<file path="config.mk">
export PLATFORM = asap7
export DESIGN_NAME = vout_timing_gen
export DESIGN_NICKNAME = d
export VERILOG_FILES = /design/src/rtl/video_timing_pkg.sv /design/src/rtl/blk_axis_counter.sv /design/src/rtl/vout_timing_gen.sv
export SDC_FILE = /design/constraint.sdc
export NUM_CORES = 1
export LEC_CHECK = 0
export BUFFER_PORTS_ARGS = -buffer_cell BUFx2_ASAP7_75t_R
export CAP_MARGIN = 10
export CORE_MARGIN = 1
export CORE_UTILIZATION = 49
export CORNER = BC
export DETAILED_ROUTE_END_ITERATION = 8
export GPL_ROUTABILITY_DRIVEN = 0
export PLACE_DENSITY = 0.72
export SLEW_MARGIN = 30
export SYNTH_ARGS = -nofsm -noshare
export SYNTH_HDL_FRONTEND = slang
export SYNTH_SLANG_ARGS = --single-unit
</file>
<file path="constraint.sdc">
# times in ps, capacitances in fF
create_clock -name clk_i -period 210 [get_ports clk_i]
set_input_delay 42 -clock clk_i [delete_from_list [all_inputs] [get_ports clk_i]]
set_output_delay 42 -clock clk_i [all_outputs]
set_load 10 [all_outputs]
</file>
<file path="src/rtl/video_timing_pkg.sv">
// Shared video timing package: 1080p60 defaults, RGB constants and pattern encodings.
package video_timing_pkg;

    localparam int H_WIDTH_DEF  = 1920;
    localparam int H_START_DEF  = 2008;
    localparam int H_SYNC_DEF   = 44;
    localparam int H_TOTAL_DEF  = 2200;
    localparam int V_HEIGHT_DEF = 1080;
    localparam int V_START_DEF  = 1084;
    localparam int V_SYNC_DEF   = 5;
    localparam int V_TOTAL_DEF  = 1125;
    localparam int KH_DEF       = 30;
    localparam int KV_DEF       = 30;

    localparam logic [23:0] RGB_BLACK = 24'h000000;
    localparam logic [23:0] RGB_WHITE = 24'hFFFFFF;

    typedef enum logic [1:0] {
        PAT_CHECKER = 2'd0,
        PAT_RAMP    = 2'd1,
        PAT_SOLID   = 2'd2,
        PAT_GRAY    = 2'd3
    } pat_sel_e;

    // Bit width for values 0..n-1, never narrower than one bit.
    function automatic int clog2_min1(input int n);
        return (n <= 1) ? 1 : $clog2(n);
    endfunction

endpackage

</file>
<file path="src/rtl/blk_axis_counter.sv">
// One raster axis: position counter plus block index within the active region.
module blk_axis_counter
    import video_timing_pkg::*;
#(
    parameter int TOTAL  = H_TOTAL_DEF,
    parameter int ACTIVE = H_WIDTH_DEF,
    parameter int K      = KH_DEF,
    parameter int PW     = clog2_min1(TOTAL),
    parameter int BW     = clog2_min1((ACTIVE + K - 1) / K)
) (
    input  logic          clk_i,
    input  logic          rst_i,
    input  logic          step_i,
    output logic [PW-1:0] pos_o,
    output logic [BW-1:0] blk_o,
    output logic          wrap_o
);

    localparam int KW = clog2_min1(K);
    localparam logic [PW-1:0] LAST     = PW'(TOTAL - 1);
    localparam logic [PW-1:0] ACT_LAST = PW'(ACTIVE - 1);
    localparam logic [KW-1:0] K_LAST   = KW'(K - 1);

    logic [PW-1:0] r_pos;
    logic [BW-1:0] r_blk;
    logic [KW-1:0] r_off;

    // Position, block index and in-block offset; the block cursor freezes past the active area.
    always_ff @(posedge clk_i) begin
        if (rst_i) begin
            r_pos <= '0;
            r_blk <= '0;
            r_off <= '0;
        end else if (step_i) begin
            if (r_pos == LAST) begin
                r_pos <= '0;
                r_blk <= '0;
                r_off <= '0;
            end else begin
                r_pos <= r_pos + PW'(1);
                if (r_pos < ACT_LAST) begin
                    if (r_off == K_LAST) begin
                        r_off <= '0;
                        r_blk <= r_blk + BW'(1);
                    end else begin
                        r_off <= r_off + KW'(1);
                    end
                end
            end
        end
    end

    assign pos_o  = r_pos;
    assign blk_o  = r_blk;
    assign wrap_o = (r_pos == LAST);

endmodule

</file>
<file path="src/rtl/vout_timing_gen.sv">
// Video transmitter: raster timing (hs/vs/de) and block-aligned RGB test patterns.
module vout_timing_gen
    import video_timing_pkg::*;
#(
    parameter int H_WIDTH  = H_WIDTH_DEF,
    parameter int H_START  = H_START_DEF,
    parameter int H_SYNC   = H_SYNC_DEF,
    parameter int H_TOTAL  = H_TOTAL_DEF,
    parameter int V_HEIGHT = V_HEIGHT_DEF,
    parameter int V_START  = V_START_DEF,
    parameter int V_SYNC   = V_SYNC_DEF,
    parameter int V_TOTAL  = V_TOTAL_DEF,
    parameter bit HS_POL   = 1'b1,
    parameter bit VS_POL   = 1'b1,
    parameter int KH       = KH_DEF,
    parameter int KV       = KV_DEF
) (
    input  logic        clk_i,
    input  logic        rst_i,
    input  logic        en_i,
    input  logic [1:0]  pat_sel_i,
    input  logic [23:0] color_i,
    output logic        hs_o,
    output logic        vs_o,
    output logic        de_o,
    output logic [23:0] data_o,
    output logic        frame_o
);

    localparam int HPW = clog2_min1(H_TOTAL);
    localparam int VPW = clog2_min1(V_TOTAL);
    localparam int HBW = clog2_min1((H_WIDTH + KH - 1) / KH);
    localparam int VBW = clog2_min1((V_HEIGHT + KV - 1) / KV);

    localparam logic [HPW:0] H_ACT  = (HPW+1)'(H_WIDTH);
    localparam logic [HPW:0] HS_BEG = (HPW+1)'(H_START);
    localparam logic [HPW:0] HS_END = (HPW+1)'(H_START + H_SYNC);
    localparam logic [VPW:0] V_ACT  = (VPW+1)'(V_HEIGHT);
    localparam logic [VPW:0] VS_BEG = (VPW+1)'(V_START);
    localparam logic [VPW:0] VS_END = (VPW+1)'(V_START + V_SYNC);

    logic [HPW-1:0] w_h;
    logic [VPW-1:0] w_v;
    logic [HBW-1:0] w_bx;
    logic [VBW-1:0] w_by;
    logic           w_hwrap;
    logic           w_vwrap;
    logic           w_origin;
    logic           w_run;
    pat_sel_e       w_pat;
    logic [23:0]    w_color;
    logic [7:0]     w_sum;
    logic [7:0]     w_gray;
    logic [7:0]     w_ramp;

    logic           w_hs_n;
    logic           w_vs_n;
    logic           w_de_n;
    logic [23:0]    w_data_n;
    logic           w_frame_n;

    pat_sel_e       r_pat;
    logic [23:0]    r_color;
    logic           r_hs;
    logic           r_vs;
    logic           r_de;
    logic [23:0]    r_data;
    logic           r_frame;

    // Anywhere other than (0,0) a frame is in flight; at (0,0) en_i decides.
    assign w_origin = (w_h == '0) && (w_v == '0);
    assign w_run    = !w_origin || en_i;

    blk_axis_counter #(
        .TOTAL (H_TOTAL), .ACTIVE (H_WIDTH), .K (KH), .PW (HPW), .BW (HBW)
    ) u_h_axis (
        .clk_i (clk_i), .rst_i (rst_i), .step_i (w_run),
        .pos_o (w_h), .blk_o (w_bx), .wrap_o (w_hwrap)
    );

    blk_axis_counter #(
        .TOTAL (V_TOTAL), .ACTIVE (V_HEIGHT), .K (KV), .PW (VPW), .BW (VBW)
    ) u_v_axis (
        .clk_i (clk_i), .rst_i (rst_i), .step_i (w_run && w_hwrap),
        .pos_o (w_v), .blk_o (w_by), .wrap_o (w_vwrap)
    );

    // The first pixel of a frame uses the inputs directly; the rest use the latched copy.
    assign w_pat   = w_origin ? pat_sel_e'(pat_sel_i) : r_pat;
    assign w_color = w_origin ? color_i : r_color;
    assign w_sum   = 8'(w_bx) + 8'(w_by);
    assign w_gray  = {w_sum[4:0], 3'b000};
    assign w_ramp  = 8'(w_h);

    // Next-state values of every output for the current raster position.
    always_comb begin
        w_hs_n    = ~HS_POL;
        w_vs_n    = ~VS_POL;
        w_de_n    = 1'b0;
        w_data_n  = RGB_BLACK;
        w_frame_n = 1'b0;
        if (w_run) begin
            w_de_n    = ({1'b0, w_h} < H_ACT) && ({1'b0, w_v} < V_ACT);
            w_hs_n    = (({1'b0, w_h} >= HS_BEG) && ({1'b0, w_h} < HS_END)) ? HS_POL : ~HS_POL;
            w_vs_n    = (({1'b0, w_v} >= VS_BEG) && ({1'b0, w_v} < VS_END)) ? VS_POL : ~VS_POL;
            w_frame_n = w_origin;
            if (w_de_n) begin
                case (w_pat)
                    PAT_CHECKER: w_data_n = (w_bx[0] ^ w_by[0]) ? RGB_WHITE : RGB_BLACK;
                    PAT_RAMP:    w_data_n = {3{w_ramp}};
                    PAT_SOLID:   w_data_n = w_color;
                    PAT_GRAY:    w_data_n = {3{w_gray}};
                    default:     w_data_n = RGB_BLACK;
                endcase
            end else begin
                w_data_n = RGB_BLACK;
            end
        end else begin
            w_frame_n = 1'b0;
        end
    end

    // Pattern selection and colour latched once per frame so a frame never tears.
    always_ff @(posedge clk_i) begin
        if (rst_i) begin
            r_pat   <= PAT_CHECKER;
            r_color <= RGB_BLACK;
        end else if (w_origin && en_i) begin
            r_pat   <= pat_sel_e'(pat_sel_i);
            r_color <= color_i;
        end
    end

    // Output registers.
    always_ff @(posedge clk_i) begin
        if (rst_i) begin
            r_hs    <= ~HS_POL;
            r_vs    <= ~VS_POL;
            r_de    <= 1'b0;
            r_data  <= RGB_BLACK;
            r_frame <= 1'b0;
        end else begin
            r_hs    <= w_hs_n;
            r_vs    <= w_vs_n;
            r_de    <= w_de_n;
            r_data  <= w_data_n;
            r_frame <= w_frame_n;
        end
    end

    assign hs_o    = r_hs;
    assign vs_o    = r_vs;
    assign de_o    = r_de;
    assign data_o  = r_data;
    assign frame_o = r_frame;

    logic w_unused;
    assign w_unused = w_vwrap;

endmodule

</file>
<file path="asap7_excerpts/config.mk">
# Some lines of asap7/config.mk
# The design's config.mk overrides what is set with ?=.
export DONT_USE_CELLS          = *x1p*_ASAP7* *xp*_ASAP7*
export DONT_USE_CELLS          += SDF* ICG*
export MIN_ROUTING_LAYER       ?= M2
export MIN_CLK_ROUTING_LAYER   ?= M4
export MAX_ROUTING_LAYER       ?= M7
</file>
<file path="asap7_excerpts/tech.lef">
# Some lines of asap7/lef/asap7_tech_1x_201209.lef
LAYER M1
  TYPE ROUTING ;
  DIRECTION VERTICAL ;
  PITCH 0.036 ;
  WIDTH 0.018 ;
END M1
LAYER M2
  TYPE ROUTING ;
  DIRECTION HORIZONTAL ;
  WIDTH 0.018 ;
  PITCH 0.045 0.036 ;
END M2
LAYER M3
  TYPE ROUTING ;
  DIRECTION VERTICAL ;
  PITCH 0.036 ;
  WIDTH 0.018 ;
END M3
LAYER M4
  TYPE ROUTING ;
  DIRECTION HORIZONTAL ;
  PITCH 0.048 ;
  WIDTH 0.024 ;
END M4
LAYER M5
  TYPE ROUTING ;
  DIRECTION VERTICAL ;
  PITCH 0.048 ;
  WIDTH 0.024 ;
END M5
LAYER M6
  TYPE ROUTING ;
  DIRECTION HORIZONTAL ;
  PITCH 0.064 ;
  WIDTH 0.032 ;
END M6
LAYER M7
  TYPE ROUTING ;
  DIRECTION VERTICAL ;
  PITCH 0.064 ;
  WIDTH 0.032 ;
  TYPE ROUTING ;
  DIRECTION VERTICAL ;
END M7
# Some lines of asap7/lef/asap7sc7p5t_28_R_1x_220121a.lef
SITE asap7sc7p5t
  CLASS CORE ;
  SIZE 0.054 BY 0.270 ;
END asap7sc7p5t
</file>
<file path="asap7_excerpts/setRC.tcl">
# Some lines of asap7/setRC.tcl
# kohm/um and fF/um, for estimates until the routed wires are extracted.
set_layer_rc -layer M2 -resistance 4.62311E-02 -capacitance 1.84542E-01
set_layer_rc -layer M3 -resistance 3.63251E-02 -capacitance 1.53955E-01
set_layer_rc -layer M4 -resistance 2.03083E-02 -capacitance 1.89434E-01
set_layer_rc -layer M5 -resistance 1.93005E-02 -capacitance 1.71593E-01
set_layer_rc -layer M6 -resistance 1.18619E-02 -capacitance 1.76146E-01
set_layer_rc -layer M7 -resistance 1.25311E-02 -capacitance 1.47030E-01
set_wire_rc -signal -resistance 3.23151E-02 -capacitance 1.73323E-01
set_wire_rc -clock -resistance 5.13971E-02 -capacitance 1.44549E-01
</file>
<file path="asap7_excerpts/cells.lib">
/* Parts of the Liberty data used for synthesis and timing (excerpt, values as in the source). It
   holds, for a selection of cell families, the type with the most instances after synthesis of run
   1. Some cells of the worst setup path after synthesis of run 1 are included. Some of that path's
   arcs have their delay table, with only the index points near the path's slews and loads. Where
   several tables fit an arc's edges, the slowest sets its delay; tables that set no delay on this
   path are left out. The other tables are samples, cut to their first index points. Units and
   nominal conditions, the same in each file, are given once. Everything else is left out. */
/* asap7/lib/NLDM/asap7sc7p5t_INVBUF_RVT_FF_nldm_220122.lib.gz */
library (asap7sc7p5t_INVBUF_RVT_FF_nldm_211120) {
  delay_model : table_lookup;
  capacitive_load_unit (1,ff);
  leakage_power_unit : "1pW";
  time_unit : "1ps";
  voltage_unit : "1V";
  nom_temperature : 0;
  nom_voltage : 0.77;
  operating_conditions (PVT_0P77V_0C) {
    process : 1;
    temperature : 0;
    voltage : 0.77;
  }
  lu_table_template (delay_template_7x7_x1) {
    variable_1 : input_net_transition;
    variable_2 : total_output_net_capacitance;
  }
  cell (BUFx4f_ASAP7_75t_R) {
    area : 0.11664;
    pin (Y) {
      direction : output;
      function : "A";
      timing () {
        related_pin : "A";
        timing_sense : positive_unate;
        timing_type : combinational;
        cell_fall (delay_template_7x7_x1) {
          index_1 ("10, 20");
          index_2 ("5.76, 11.52");
          values ( \
            "16.6978, 20.4654", \
            "19.7144, 23.497" \
          );
        }
      }
    }
    pin (A) {
      direction : input;
      capacitance : 1.08995;
    }
  }
  cell (INVx1_ASAP7_75t_R) {
    area : 0.04374;
    leakage_power () {
      value : 32.6162;
    }
    pin (Y) {
      direction : output;
      function : "!A";
    }
    pin (A) {
      direction : input;
      capacitance : 0.683716;
    }
  }
}
/* asap7/lib/NLDM/asap7sc7p5t_OA_RVT_FF_nldm_211120.lib.gz */
library (asap7sc7p5t_OA_RVT_FF_nldm_211120) {
  lu_table_template (delay_template_7x7_x1) {
    variable_1 : input_net_transition;
    variable_2 : total_output_net_capacitance;
  }
  cell (OA211x2_ASAP7_75t_R) {
    area : 0.11664;
    pin (Y) {
      direction : output;
      function : "(A1 * B * C) + (A2 * B * C)";
      timing () {
        related_pin : "B";
        timing_sense : positive_unate;
        timing_type : combinational;
        when : "(A1 * !A2 * C)";
        cell_rise (delay_template_7x7_x1) {
          index_1 ("10, 20, 40");
          index_2 ("1.44, 2.88");
          values ( \
            "21.0047, 23.8775", \
            "23.1398, 26.0131", \
            "26.4805, 29.3783" \
          );
        }
      }
    }
    pin (A1) {
      direction : input;
      capacitance : 0.541166;
    }
    pin (A2) {
      direction : input;
      capacitance : 0.570419;
    }
    pin (B) {
      direction : input;
      capacitance : 0.437017;
    }
    pin (C) {
      direction : input;
      capacitance : 0.447261;
    }
  }
}
/* asap7/lib/NLDM/asap7sc7p5t_SIMPLE_RVT_FF_nldm_211120.lib.gz */
library (asap7sc7p5t_SIMPLE_RVT_FF_nldm_250407) {
  lu_table_template (delay_template_7x7) {
    variable_1 : input_net_transition;
    variable_2 : total_output_net_capacitance;
  }
  power_lut_template (power_template_7x7) {
    variable_1 : input_transition_time;
    variable_2 : total_output_net_capacitance;
  }
  cell (AND3x1_ASAP7_75t_R) {
    area : 0.08748;
    cell_leakage_power : 64.4823;
    leakage_power () {
      value : 64.4823;
    }
    pin (Y) {
      direction : output;
      function : "(A * B * C)";
      internal_power () {
        related_pin : "C";
        rise_power (power_template_7x7) {
          index_1 ("5, 10, 20");
          index_2 ("0.72, 1.44, 2.88");
          values ( \
            "0.362125, 0.371959, 0.383826", \
            "0.351447, 0.361175, 0.373079", \
            "0.34154, 0.347904, 0.358508" \
          );
        }
      }
    }
    pin (A) {
      direction : input;
      capacitance : 0.653322;
    }
    pin (B) {
      direction : input;
      capacitance : 0.612447;
    }
    pin (C) {
      direction : input;
      capacitance : 0.645417;
    }
  }
  cell (AND4x2_ASAP7_75t_R) {
    area : 0.11664;
    pin (Y) {
      direction : output;
      function : "(A * B * C * D)";
      timing () {
        related_pin : "A";
        timing_sense : positive_unate;
        timing_type : combinational;
        cell_rise (delay_template_7x7) {
          index_1 ("20, 40");
          index_2 ("2.88, 5.76, 11.52");
          values ( \
            "30.9214, 36.2378, 45.2048", \
            "35.8135, 41.1713, 50.1566" \
          );
        }
      }
    }
    pin (A) {
      direction : input;
      capacitance : 0.656848;
    }
    pin (B) {
      direction : input;
      capacitance : 0.613642;
    }
    pin (C) {
      direction : input;
      capacitance : 0.611367;
    }
    pin (D) {
      direction : input;
      capacitance : 0.629098;
    }
  }
  cell (NAND2x2_ASAP7_75t_R) {
    area : 0.1458;
    pin (Y) {
      direction : output;
      function : "(!A) + (!B)";
      timing () {
        related_pin : "B";
        timing_sense : negative_unate;
        timing_type : combinational;
        cell_fall (delay_template_7x7) {
          index_1 ("10, 20, 40");
          index_2 ("1.44, 2.88");
          values ( \
            "6.33679, 8.18775", \
            "7.66387, 10.1078", \
            "9.16517, 12.4305" \
          );
        }
      }
    }
    pin (A) {
      direction : input;
      capacitance : 2.09909;
    }
    pin (B) {
      direction : input;
      capacitance : 2.22176;
    }
  }
  cell (OR2x2_ASAP7_75t_R) {
    area : 0.08748;
    pin (Y) {
      direction : output;
      function : "(A) + (B)";
      timing () {
        related_pin : "B";
        timing_sense : positive_unate;
        timing_type : combinational;
        cell_fall (delay_template_7x7) {
          index_1 ("10, 20");
          index_2 ("1.44, 2.88");
          values ( \
            "17.7157, 20.1673", \
            "20.7449, 23.1828" \
          );
        }
      }
    }
    pin (A) {
      direction : input;
      capacitance : 0.574119;
    }
    pin (B) {
      direction : input;
      capacitance : 0.572042;
    }
  }
}
/* asap7/lib/NLDM/asap7sc7p5t_SEQ_RVT_FF_nldm_220123.lib */
library (asap7sc7p5t_SEQ_RVT_FF_nldm_220123) {
  power_lut_template (passive_power_template_7x1) {
    variable_1 : input_transition_time;
  }
  cell (DFFHQNx1_ASAP7_75t_R) {
    area : 0.2916;
    leakage_power () {
      value : 150.698;
    }
    pin (QN) {
      direction : output;
      function : "IQN";
    }
    pin (CLK) {
      direction : input;
      capacitance : 0.52201;
      internal_power () {
        when : "(!D * !QN)";
        fall_power (passive_power_template_7x1) {
          index_1 ("5, 10, 20");
          values ( \
            "0.729938, 0.724046, 0.718802" \
          );
        }
      }
    }
    pin (D) {
      direction : input;
      capacitance : 0.62135;
    }
    ff (IQN,IQNN) {
      clocked_on : "CLK";
      next_state : "!D";
    }
  }
}
</file>
## Yosys cells after proc, flatten, opt, wreduce, memory -nomap -nowiden

Index checks and enable logic that the tools add are counted.
W data, S select, Z words.

| cells by class | value |
|---|---|
| add/sub/neg operators | 7 |
| magnitude comparators | 8 |
| eq/ne operators | 7 |
| multiplexer cells | 20 |
| bitwise operators | 3 |
| reductions and logical operators | 21 |

Operators with widths:

| operator | number |
|---|---|
| $pmux W24 S4 | 1 |
| $mux W24 | 2 |
| $mux W6 | 6 |
| $lt A11 B11 Y1 const B | 3 |
| $mux W5 | 6 |
| $lt A12 B11 Y1 const B | 2 |
| $add A12 B1 Y12 const B | 1 |
| $add A6 B1 Y6 const B | 2 |
| $eq A12 B12 Y1 const B | 1 |
| $ge A12 B11 Y1 const B | 1 |
| $logic_not A12 Y1 | 1 |
| $lt A12 B12 Y1 const B | 1 |
| $mux W12 | 1 |
| $add A11 B1 Y11 const B | 1 |
| $eq A11 B11 Y1 const B | 1 |
| $ge A11 B11 Y1 const B | 1 |
| $logic_not A11 Y1 | 1 |
| $mux W11 | 1 |
| $add A5 B1 Y5 const B | 2 |
| $eq A5 B5 Y1 const B | 2 |
| $reduce_bool A2 Y1 | 4 |
| $logic_and A1 B1 Y1 | 6 |
| $reduce_and A3 Y1 | 2 |
| $add A5 B5 Y5 | 1 |
| other kinds (12) | 16 |

| storage, ports and cells | value |
|---|---|
| bits in registers | 99 |
| bits of input ports | 29 |
| word-level logic and storage cells | 79 |

## Logic depth before layout (Yosys ltp)

Gate-level depths: netlist of run 1.

| logic depth | value |
|---|---|
| depth after elaboration | 6 |
| gate-level depth with buffers | 9 |
| depth with buffers taken out | 7 |

## Cells and area by module

A second synthesis of run 1 with hierarchy kept.

| unflattened totals | value |
|---|---|
| cell total of the unflattened synthesis | 626 |
| area total of the unflattened synthesis | 79.607 µm² |

By module, submodules not included:

| module | instances | cells each | area an instance (µm²) | seq. area each (µm²) |
|---|---|---|---|---|
| vout_timing_gen | 1 | 312 | 40.678 | 15.746 |
| blk_axis_counter (u_v_axis) | 1 | 160 | 19.741 | 6.415 |
| blk_axis_counter (u_h_axis) | 1 | 154 | 19.187 | 6.707 |

## Least setup slack after synthesis of run 1

Ideal clock, no wire load.

| timing path | value |
|---|---|
| kind | register to register |
| start point | reg u_v_axis.r_pos[0] (netlist: u_v_axis.pos_o[0]) |
| end point | reg r_color[10] |
| data arrival time | 212.1 ps |
| required time | 194.8 ps |
| setup slack | -17.3 ps |
| stages on the path, launching flop included | 9 |
| path through | DFFHQNx1 > AND4x2 > AND4x2 > NAND2x2 > OR2x2 > BUFx6f > BUFx4f > NAND2x1 > OA211x2 |

| between the ends | value |
|---|---|
| cells in the longest elaborated chain, start to end | 3 |

Ends and longest elaborated chain:

| what | line | text |
|---|---|---|
| start: declaration | blk_axis_counter.sv:24 | `logic [PW-1:0] r_pos;` |
| start signal: assignment | blk_axis_counter.sv:40 | `r_pos <= r_pos + PW'(1);` |
| $logic_not A11 Y1 | vout_timing_gen.sv:71 | `assign w_origin = (w_h == '0) && (w_v == '0);` |
| $logic_and A1 B1 Y1 | vout_timing_gen.sv:71 |  |
| $logic_and A1 B1 Y1 | vout_timing_gen.sv:128 | `end else if (w_origin && en_i) begin` |
| end signal: assignment | vout_timing_gen.sv:130 | `r_color <= color_i;` |
| end: declaration | vout_timing_gen.sv:63 | `logic [23:0] r_color;` |

No other way between the ends.
A chain may end at the register's enable or synchronous reset.

## Final worst setup path of run 1

| timing path | value |
|---|---|
| start point | reg u_v_axis.r_pos[1] (netlist: u_v_axis.pos_o[1]) |
| end point | reg r_data[14] (netlist: data_o[14]) |

| between the ends | value |
|---|---|
| cells in the longest elaborated chain, start to end | 6 |

Ends and longest elaborated chain:

| what | line | text |
|---|---|---|
| parallel branches: the longest is 6 deep, another holds $lt A11 B11 Y1 | n/a |  |
| end signal: assignment | vout_timing_gen.sv:146 | `r_data <= w_data_n;` |
| end: declaration | vout_timing_gen.sv:67 | `logic [23:0] r_data;` |

Parallel ways; which one is timed is not known.

## The excerpt's cells in the synthesized netlist of run 1

Cells by type:

| library cell | number | area of all instances (µm²) |
|---|---|---|
| DFFHQNx1 | 97 | 28.285 |
| INVx1 | 79 | 3.455 |
| AND3x1 | 59 | 5.161 |
| OA211x2 | 43 | 5.016 |
| OR2x2 | 22 | 1.925 |
| BUFx4f | 4 | 0.467 |
| NAND2x2 | 3 | 0.437 |
| AND4x2 | 2 | 0.233 |
| other types (35) | 292 | 30.662 |
| total | 601 | 75.641 |

## Slew, load and delay along the worst setup path after synthesis of run 1

Ideal clock, no wire load.

| start of the path | value |
|---|---|
| kind | register to register |
| launch clock arrival | 0.0 ps |

Arc by arc:

| library cell | arc | edges | input slew (ps) | load capacitance (fF) | cell delay (ps) | output arrival (ps) |
|---|---|---|---|---|---|---|
| DFFHQNx1 | CLK -> QN | rise -> rise | 0.0 | 5.13 | 48.1 | 48.1 |
| AND4x2 | A -> Y | rise -> rise | 38.5 | 4.02 | 37.6 | 85.7 |
| AND4x2 | A -> Y | rise -> rise | 20.4 | 5.94 | 36.6 | 122.3 |
| NAND2x2 | B -> Y | rise -> fall | 25.7 | 2.69 | 10.4 | 132.7 |
| OR2x2 | B -> Y | fall -> fall | 13.5 | 1.33 | 18.6 | 151.3 |
| BUFx6f | A -> Y | fall -> fall | 7.8 | 8.96 | 15.8 | 167.1 |
| BUFx4f | A -> Y | fall -> fall | 11.0 | 7.23 | 18.0 | 185.0 |
| NAND2x1 | B -> Y | fall -> rise | 12.3 | 0.44 | 7.4 | 192.5 |
| OA211x2 | B -> Y | rise -> rise | 11.5 | 0.62 | 19.7 | 212.1 |

| at the end point | value |
|---|---|
| data arrival time | 212.1 ps |
| required time | 194.8 ps |
| setup slack | -17.3 ps |

==> impl_metrics.ini, run 1 <==
[status]
outcome = finished, violations left
violations = setup timing

[worst_setup_path]
worstSetupStartpointType = flip-flop
crit_type = flip-flop to flip-flop
critical-path-max-stage-delay_ps = 45
cp_top_family = simple AND/OR/NAND/NOR gates
crit_required_ps = 259
cp_data_arrival_time_ps = 267
crit_buf_inv = 2
cp_cell_sequence = AND4x2 -> AND4x2 -> BUFx6f -> NAND2x2 -> BUFx3 -> AO21x1 -> AO221x1 -> OA21x2
cpMostUsedCell = AND4x2
reg2reg_slack_ps = -8
cp_slowest_cell = DFFHQNx1
endpoint_kind = flip-flop
cp_max_fo = 5

[synth]
synth.distinct_cells = 43
synth_common_cells = 97 x DFFHQNx1, 79 x INVx1, 59 x AND3x1
synthArstFlopShare = 0
synth_warnings = 1
synth_nets = 632
syn_area_per_cell_um2 = 0.126
syn-instance-count = 601
synth_top_cell_by_area = DFFHQNx1
yosysSeqAreaShare = 0.374
yosys.area.top_type_share = 0.374
yosys_register_bits = 97
synth_most_common_cell = DFFHQNx1
synth_ff_type = DFFHQNx1
netlist_area_um2 = 75.6
ys_top_cells_by_area = DFFHQNx1 37%, AND3x1 6.8%, OA211x2 6.6%

[sta]
max_slew.worst_pin.slew_ps = 53.4
clock_skew_ps = 3.23
maxSlewViolCount = 0
setup_tns_ps = -142
finalSetupViolCount = 37
rsz0062_at_grt = yes
min_period_over_period = 1.04
relSlewSlack = 0.833
whs_ps = 11.0
min_period_ps = 218
fmax_mhz = 4590
worst_slack_ps = -7.79
final_hold_viol_count = 0

[floorplanning]
pin_count = 57
die_x_um = 14.4
coreArea_um2 = 150
rows = 45
die_area_um2 = 208
die_h_um = 14.4
start_util = 0.503

[route]
routed_wl_um = 1580
wl_per_cell_um = 1.94
first_iter_violations = 123
drt_first_pass_iters = 4
route.m4.wl_um = 115
m2_length_um = 612
post-route-drc-count = 0
m3WireLength_um = 814
num_vias = 5815
vias_per_cell = 7.13
ant_nets = 0

[grt]
grtUsageTotal = 0.0922
grt_max_degree = 36
grt_pass1_vias = 5398
grt.overflow.total = 0
grt_pass1_wl_um = 2520

[placement]
port-buffer-count = 56
dp_hpwl_um = 1140

[clocking]
path_clk_slew_ps = 22
cts_tree = built
clk_path_buf_depth = 2
clock_latency_ps = 49
cts-root-buf = BUFx4
cts_sinks = 97
cts.hold.buffers_added = 0
htreeDepth = 3
cts_made_buffers = 9

[cells_and_area]
syn_to_final_growth_pct = 21.2
drive_above_1_share = 0.475
num-nets-final = 754
n_antenna_cell = 0
final_util = 0.610
fillCellCount = 760

[pwr]
p_leak_uw = 0.0673
total_power_uw = 1710
power_density_nw_per_um2 = 18600
ir_worst_vdd_uv = 5150

[job]
max_cap_violations = 0

[worst_hold_path]
hold_class = input pin to flip-flop
==> worst paths after layout <==
| path | startpoint | to | cells after the start |
|---|---|---|---|
| max | u_v_axis.pos_o[1]$_SDFFE_PP0P_ | data_o[14]$_SDFF_PP0_ | 8 |
| min | color_i[11] | r_color[11]$_SDFFE_PP0P_ | 2 |
| max reg2reg | u_v_axis.pos_o[1]$_SDFFE_PP0P_ | data_o[14]$_SDFF_PP0_ | 8 |
| min reg2reg | u_v_axis.r_off[3]$_SDFFE_PP0P_ | u_v_axis.r_off[3]$_SDFFE_PP0P_ | 2 |
==> layout make-up <==
cell class | count | area (µm²) | share of cell area
tap | 90 | 2.62 | 0.0286
clock buffer | 11 | 1.39 | 0.0151
clock inverter | 3 | 0.292 | 0.00318
sequential | 97 | 28.3 | 0.309
timing repair buffer | 148 | 13.5 | 0.147
inverter | 79 | 3.46 | 0.0377
multi-input combinational | 388 | 42.1 | 0.459
==> through the flow <==
stage / instance area, µm² / std cells / worst slack, ps
after floorplan: 76.0 / 601 / -11.4
after global placement: 85.6 / 778 / -8.88
after detailed placement: 85.6 / 778 / -10.7
after CTS: 89.3 / 803 / -7.30
after global routing: 91.7 / 816 / -11.8
final: 91.7 / 816 / -7.79
==> flip-flops by register name, indices dropped and copies added, names as in the netlist <==
| signal | cells |
|---|---|
| hs_o | 1 |
| de_o | 1 |
| u_h_axis.blk_o | 5 |
| r_color | 24 |
| u_h_axis.r_off | 5 |
| u_v_axis.r_off | 5 |
| u_v_axis.pos_o | 11 |
| u_v_axis.blk_o | 5 |
| r_pat | 2 |
| vs_o | 1 |
| frame_o | 1 |
| u_h_axis.pos_o | 12 |
| data_o | 24 |
==> cell usage in the layout (no fill, tap or decap), types with 3 or more instances in the layout <==
cell type,Yosys,final
BUFx2,20,58
OA21x2,41,41
DFFHQNx2,0,4
NOR2x1,19,17
AND5x2,2,3
NOR3x1,5,5
BUFx3,11,73
OAI21x1,7,7
NAND2x2,3,11
OR3x1,20,20
AOI21x1,10,10
OR5x1,4,4
INVx1,79,79
BUFx6f,4,11
OR2x2,22,21
XOR2x2,4,4
NAND2x1,36,28
AND2x2,18,17
AO21x2,4,8
OR4x1,8,8
OA211x2,43,43
AO221x1,4,4
AND4x1,16,13
DFFHQNx1,97,93
AO21x1,29,26
BUFx4,0,9
OA31x2,4,4
BUFx12f,0,4
AND3x1,59,57
AND4x2,2,5
XNOR2x2,8,8
==> per-layer routing <==
metal | up-vias | share of wire | GRT usage
M5 | 0 | 0.024 | 0.0271
M4 | 41 | 0.073 | 0.0183
M7 | - | 0 | 0
M6 | 0 | 0 | 0
M3 | 323 | 0.51 | 0.196
M2 | 3147 | 0.39 | 0.205
M1 | 2304 | - | -
==> power by group <==
part / internal, µW / switching (µW)
clock network: 178 / 243
registers: 764 / 31.8
logic: 236 / 255
==> kinds of logic (layout without fill, tap and decap cells) <==
kind of cell	after synthesis	in the layout	share of synthesized area
AO/OA/AOI/OAI	148	149	0.219
adder cells (fa/ha/maj)	4	4	0.00887
buffers and inverters	118	241	0.0916
AND/OR/NAND/NOR	220	221	0.277
flip-flops	97	97	0.374
XOR/XNOR	14	14	0.0301
==> what timing repair did <==
| action | 4_1_cts | 5_1_grt |
|---|---|---|
| pin swaps | 30 | 31 |
| setup buffers | 6 | 13 |
| cloned | 5 | 0 |
| endpoints found under the setup margin | 42 | 65 |
| resized for setup | 12 | 27 |
No activity file was read; power rests on OpenSTA's default activity.
==> inputs of run 2 (changes only) <==
Settings changed: ABC_AREA set to 1, MAX_ROUTING_LAYER set to M5.
==> impl_metrics.ini, run 2 <==
[cells_and_area]
multiInputGateArea_um2 = 48.4
ff_latch_area_um2 = 28.4
drive_above_1_share = 0.429
layout_common_cells = 92 x NAND2x1, 92 x DFFHQNx1, 90 x BUFx3, 88 x INVx1, 57 x BUFx2
n_antenna_cell = 0
final_area_um2 = 101
fillCellCount = 858
num-nets-final = 852
final_util = 0.617
syn_to_final_growth_pct = 22.0

[status]
outcome = finished, violations left
violations = setup timing

[route]
top_layer_used = M5
routed_wl_um = 1610
m3WireLength_um = 844
post-route-drc-count = 0
first_iter_violations = 118
ant_nets = 0
m2_length_um = 624
wl_per_cell_um = 1.75
num_vias = 5850
route.m4.wl_um = 109
drt_first_pass_iters = 4
vias_per_cell = 6.36

[synth]
synth.distinct_cells = 37
synth_nets = 701
synth_warnings = 1
syn_area_per_cell_um2 = 0.124
synth_common_cells = 98 x NAND2x1, 97 x DFFHQNx1, 92 x INVx1
yosysSeqAreaShare = 0.340
synth_ff_type = DFFHQNx1
syn-instance-count = 670
synth_top_cell_by_area = DFFHQNx1
netlist_area_um2 = 83.2
yosys.area.top_type_share = 0.340
synth_most_common_cell = NAND2x1
ys_top_cells_by_area = DFFHQNx1 34%, NAND2x1 10%, AOI21x1 7.3%
yosys_register_bits = 97
synthArstFlopShare = 0

[sta]
min_period_over_period = 1.07
final_hold_viol_count = 0
finalSetupViolCount = 69
relSlewSlack = 0.687
min_period_ps = 225
worst_slack_ps = -15.0
max_slew.worst_pin.slew_ps = 100
maxSlewViolCount = 0
clock_skew_ps = 4.13
fmax_mhz = 4440
rsz0062_at_grt = yes

[worst_setup_path]
cp_max_fo = 11
crit_path_end = data_o[11]$_SDFF_PP0_
crit_required_ps = 250
worstSetupStartpointType = flip-flop
r2r_start = u_h_axis.pos_o[5]$_SDFFE_PP0P_
reg2regPathDepth = 11
crit_type = flip-flop to flip-flop
endpoint_kind = flip-flop
reg2reg_slack_ps = -15
cp_data_arrival_time_ps = 265
worstReg2RegEnd = data_o[11]$_SDFF_PP0_
startpoint = u_h_axis.pos_o[5]$_SDFFE_PP0P_

[pwr]
ir_worst_vdd_uv = 5540
p_leak_uw = 0.0735
power_density_nw_per_um2 = 17000

[grt]
grt_pass1_wl_um = 2630
grt.overflow.total = 0
grt_pass1_vias = 5595
grt_max_degree = 27
grtUsageTotal = 0.115

[clocking]
cts_made_buffers = 9
cts-root-buf = BUFx4
htreeDepth = 3
cts_tree = built
clock_latency_ps = 50
clk_path_buf_depth = 2
path_clk_slew_ps = 24
cts.hold.buffers_added = 0
cts_sinks = 97

[floorplanning]
rows = 47
die_area_um2 = 226
start_util = 0.506
pin_count = 57
die_x_um = 15.0
die_h_um = 15.0
coreArea_um2 = 164

[placement]
port-buffer-count = 56
place_area_um2 = 97.1
dp_hpwl_um = 1230

[job]
max_cap_violations = 0

[worst_hold_path]
hold_class = input pin to flip-flop
==> run 2: cell count changes after synthesis, moves of 14 or more <==
cell	previous run	this run
AOI21x1	10	52
AND3x1	59	24
NAND3x1	1	15
NAND2x1	36	98
OA211x2	43	17
XOR2x2	4	18
NOR2x1	19	45
OR3x1	20	1
OR2x2	22	2
==> run 2: layout make-up <==
cell class	instances	area share
multi-input cells	441	0.477
inverters	100	0.0461
well taps	94	0.0270
repair buffers	169	0.151
repair inverters	3	0.00244
flip-flops and latches	97	0.280
clock inverters	5	0.00460
clock buffers	11	0.0121
==> run 2: stage by stage <==
| step | setup TNS, ps | total power, µW | worst slack (ps) | instances | hold slack (ps) |
|---|---|---|---|---|---|
| floorplan | -843 | 1210 | -20.5 | 670 | 36.8 |
| CTS | -409 | 1710 | -11.3 | 911 | 5.00 |
| global route | -1147 | 1760 | -23.4 | 920 | 3.92 |
| detailed placement | -841 | 1310 | -20.8 | 887 | 38.6 |
| global placement | -652 | 1300 | -16.3 | 887 | 38.1 |
| finish | -538 | 1720 | -15.0 | 920 | 5.14 |
==> run 2: repair_timing <==
item / in CTS / in global routing
gates resized for setup: 22 / 10
setup buffers: 5 / 8
setup endpoints to repair: 69 / 72
gates cloned: 3 / 1
pin swaps: 21 / 20
==> run 2: power breakdown <==
| part | internal (µW) | switching (µW) | total (µW) | leakage, µW |
|---|---|---|---|---|
| sequential | 759 | 25.6 | 784 | 0.0161 |
| clock | 159 | 257 | 416 | 0.00132 |
| combinational | 226 | 294 | 520 | 0.0561 |
| total | 1140 | 577 | 1720 | 0.0735 |
==> run 2: worst min path at each step <==
stage,slack [ps],cells after the start,start,end
floorplan,37,1,r_pat[1]$_SDFFE_PP0P_,r_pat[1]$_SDFFE_PP0P_
global placement,38,1,r_pat[1]$_SDFFE_PP0P_,r_pat[1]$_SDFFE_PP0P_
detailed placement,39,1,r_pat[1]$_SDFFE_PP0P_,r_pat[1]$_SDFFE_PP0P_
CTS,5,2,color_i[8],r_color[8]$_SDFFE_PP0P_
global route,4,2,color_i[2],r_color[2]$_SDFFE_PP0P_
finish,5,2,color_i[8],r_color[8]$_SDFFE_PP0P_
==> run 2: critical path, cell delays in order, from the launching register on <==
cell	delay, ps
DFFHQNx1	44
NAND2x1	19
NOR2x2	16
NAND2x2	12
NOR2x2	13
NAND2x2	17
NAND2x2	9
NAND2x2	22
NAND3x2	15
BUFx6f	19
OA21x2	15
AOI21x1	8
==> run 2: kinds of logic after synthesis <==
kind of cell               count (synthesis)  synth area share
AOI/OAI and AO/OA                        181             0.238
xor gates and xnor gates                  23            0.0444
adders and majority gates                  2           0.00491
buffers and inverters                    132            0.0906
DFF                                       97             0.340
and+or+nand+nor                          235             0.282
==> run 2: metal layers <==
layer | GRT usage | up-vias
M7 | - | -
M3 | 0.191 | 238
M4 | 0.0183 | 35
M5 | 0.0221 | 0
M6 | - | 0
M2 | 0.195 | 3124
M1 | - | 2453
==> inputs of run 3 (changes only) <==
Settings changed: CAP_MARGIN 10 to 20, CORE_MARGIN 1 to unset, SYNTH_HIERARCHICAL set to 1, SYNTH_MINIMUM_KEEP_SIZE set to 0.
==> impl_metrics.ini, run 3 <==
[status]
outcome = finished, violations left
violations = setup timing

[sta]
fmax_mhz = 4100
relSlewSlack = 0.809
clock_skew_ps = 5.08
maxSlewViolCount = 0
max_slew.worst_pin.slew_ps = 61.3
worst_slack_ps = -33.6
whs_ps = 4.15
final_hold_viol_count = 0
finalSetupViolCount = 94
min_period_ps = 244
rsz0062_at_grt = yes
min_period_over_period = 1.16

[grt]
grt_max_degree = 27
grtUsageTotal = 0.122
grt_pass1_vias = 6397
use_m3 = 0.197
grt.overflow.total = 0
use_m4 = 0.0188
grt_pass1_wl_um = 2990
m2_usage = 0.209
top_usage_layer = M2

[pwr]
p_seq_frac = 0.412
swShare = 0.377
pwr-share-clk = 0.242
ir_worst_vdd_uv = 5910
p_leak_uw = 0.0854
p_sw_uw = 731
p_int_uw = 1210
power_density_nw_per_um2 = 16600
p_comb_frac = 0.346

[clocking]
cts-root-buf = BUFx4
path_clk_slew_ps = 28
cts_sinks = 97
clk_path_buf_depth = 2
cts_tree = built
cts_made_buffers = 9
clock_latency_ps = 53
htreeDepth = 3

[worst_setup_path]
reg2regPathDepth = 14
worstSetupStartpointType = flip-flop
cp_slowest_cell = DFFHQNx1
reg2reg_slack_ps = -34
crit_buf_inv = 2
endpoint_kind = flip-flop
critical-path-max-stage-delay_ps = 48
crit_type = flip-flop to flip-flop
cp_cell_sequence = INVx2 -> NOR2x1 -> NAND2x1 -> NOR2x1 -> NAND2x2 -> NOR2x2 -> NAND2x2 -> AND2x4 -> OAI21x1 -> INVx2 -> OAI21x1 -> AOI21x1 -> NAND2x1 -> AOI21x1
cp_max_fo = 5
worstReg2RegEnd = u_h_axis/blk_o[4]$_SDFFE_PP0P_
r2r_start = u_h_axis/pos_o[8]$_SDFFE_PP0P_
cp_data_arrival_time_ps = 283
cp_top_family = simple AND/OR/NAND/NOR gates
crit_required_ps = 249

[cells_and_area]
mostFrequentLayoutCell = BUFx3
num-nets-final = 961
n_antenna_cell = 0
layout_common_cells = 109 x BUFx3, 98 x NAND2x1, 89 x DFFHQNx1, 83 x INVx1, 73 x NOR2x1
drive_above_1_share = 0.444
syn_to_final_growth_pct = 25.6
final_area_um2 = 117
fillCellCount = 893

[route]
num_vias = 6670
routed_wl_um = 1870
drt_first_pass_iters = 4
vias_per_cell = 6.44
post-route-drc-count = 0
wl_per_cell_um = 1.81
route.m4.wl_um = 123
m2_length_um = 718
first_iter_violations = 113
m3WireLength_um = 969
ant_nets = 0

[worst_hold_path]
hold_class = input pin to flip-flop
holdCritStartpoint = color_i[7]
whs_endpoint = r_color[7]$_SDFFE_PP0P_
worstHoldPathCells = 2

[floorplanning]
rows = 50
coreArea_um2 = 185
start_util = 0.501
die_h_um = 15.8
die_area_um2 = 249
die_x_um = 15.8
pin_count = 57

[job]
max_cap_violations = 0

[placement]
dp_hpwl_um = 1430
place_area_um2 = 108
port-buffer-count = 56

[synth]
netlist_area_um2 = 92.9
synth_warnings = 34
synth_nets = 776
syn_area_per_cell_um2 = 0.125
syn-instance-count = 745
[run 3: metal layers]
metal  up-vias  part of all wire
M1        2715                 -
M2        3612              0.38
M3         285              0.52
M4          58             0.066
M5           0             0.033
M6           0                 0
M7           -                 0
[run 3: power groups by stage]
stage / clock [µW] / combinational (µW) / sequential (µW)
floorplan: 0 / 485 / 825
global placement: 0 / 576 / 825
detailed placement: 0 / 582 / 826
CTS: 470 / 660 / 798
global route: 492 / 696 / 800
finish: 469 / 672 / 798
[run 3: worst max path at each step]
| stage | slack [ps] | startpoint | to | cells after the start |
|---|---|---|---|---|
| 2_1_floorplan | -75 | u_h_axis/pos_o[11]$_SDFFE_PP0P_ | u_h_axis/blk_o[0]$_SDFFE_PP0P_ | 15 |
| 3_3_place_gp | -36 | u_v_axis/pos_o[9]$_SDFFE_PP0P_ | u_v_axis/pos_o[8]$_SDFFE_PP0P_ | 12 |
| 3_5_place_dp | -39 | u_v_axis/pos_o[9]$_SDFFE_PP0P_ | u_v_axis/blk_o[3]$_SDFFE_PP0P_ | 14 |
| 4_1_cts | -31 | u_h_axis/pos_o[0]$_SDFFE_PP0P_ | u_h_axis/blk_o[2]$_SDFFE_PP0P_ | 14 |
| 5_1_grt | -43 | u_h_axis/pos_o[8]$_SDFFE_PP0P_ | u_h_axis/blk_o[2]$_SDFFE_PP0P_ | 14 |
| 6_report | -34 | u_h_axis/pos_o[8]$_SDFFE_PP0P_ | u_h_axis/blk_o[4]$_SDFFE_PP0P_ | 14 |
[run 3: area by class of cell]
| cell class | instances | area (µm²) | share of cell area |
|---|---|---|---|
| Inverter | 121 | 6.68 | 0.0573 |
| Clock inverter | 7 | 1.78 | 0.0153 |
| Tap cell | 100 | 2.92 | 0.0250 |
| Sequential cell | 97 | 28.4 | 0.244 |
| Timing Repair Buffer | 198 | 18.6 | 0.159 |
| Clock buffer | 9 | 0.919 | 0.00788 |
| Timing Repair inverter | 4 | 0.423 | 0.00363 |
| Multi-Input combinational cell | 499 | 56.9 | 0.488 |
[run 3: worst register-to-register path, stage delays in order (launching register included)]
cell and delay (ps):
DFFHQNx1 48, INVx2 11, NOR2x1 12, NAND2x1 11
NOR2x1 13, NAND2x2 14, NOR2x2 11, NAND2x2 13
AND2x4 17, OAI21x1 11, INVx2 8, OAI21x1 14
AOI21x1 27, NAND2x1 12, AOI21x1 9
[run 3: what timing repair did]
item,4_1_cts,5_1_grt
hold buffers,1,0
setup buffers,17,14
cloned,8,1
endpoints found under the hold margin,1,0
resized for setup,55,20
setup endpoints to repair,93,96
pin swaps,35,29
[run 3: per-stage QoR]
stage	setup WS (ps)	power, µW	utilization	instances	TNS (ps)
finish	-33.6	1940	0.630	1035	-2154
global route	-43.1	1990	0.630	1035	-2899
CTS	-31.2	1930	0.620	1023	-1864
detailed placement	-39.0	1410	0.582	982	-2723
global placement	-35.9	1400	0.582	982	-2457
floorplan	-75.4	1310	-	745	-3539
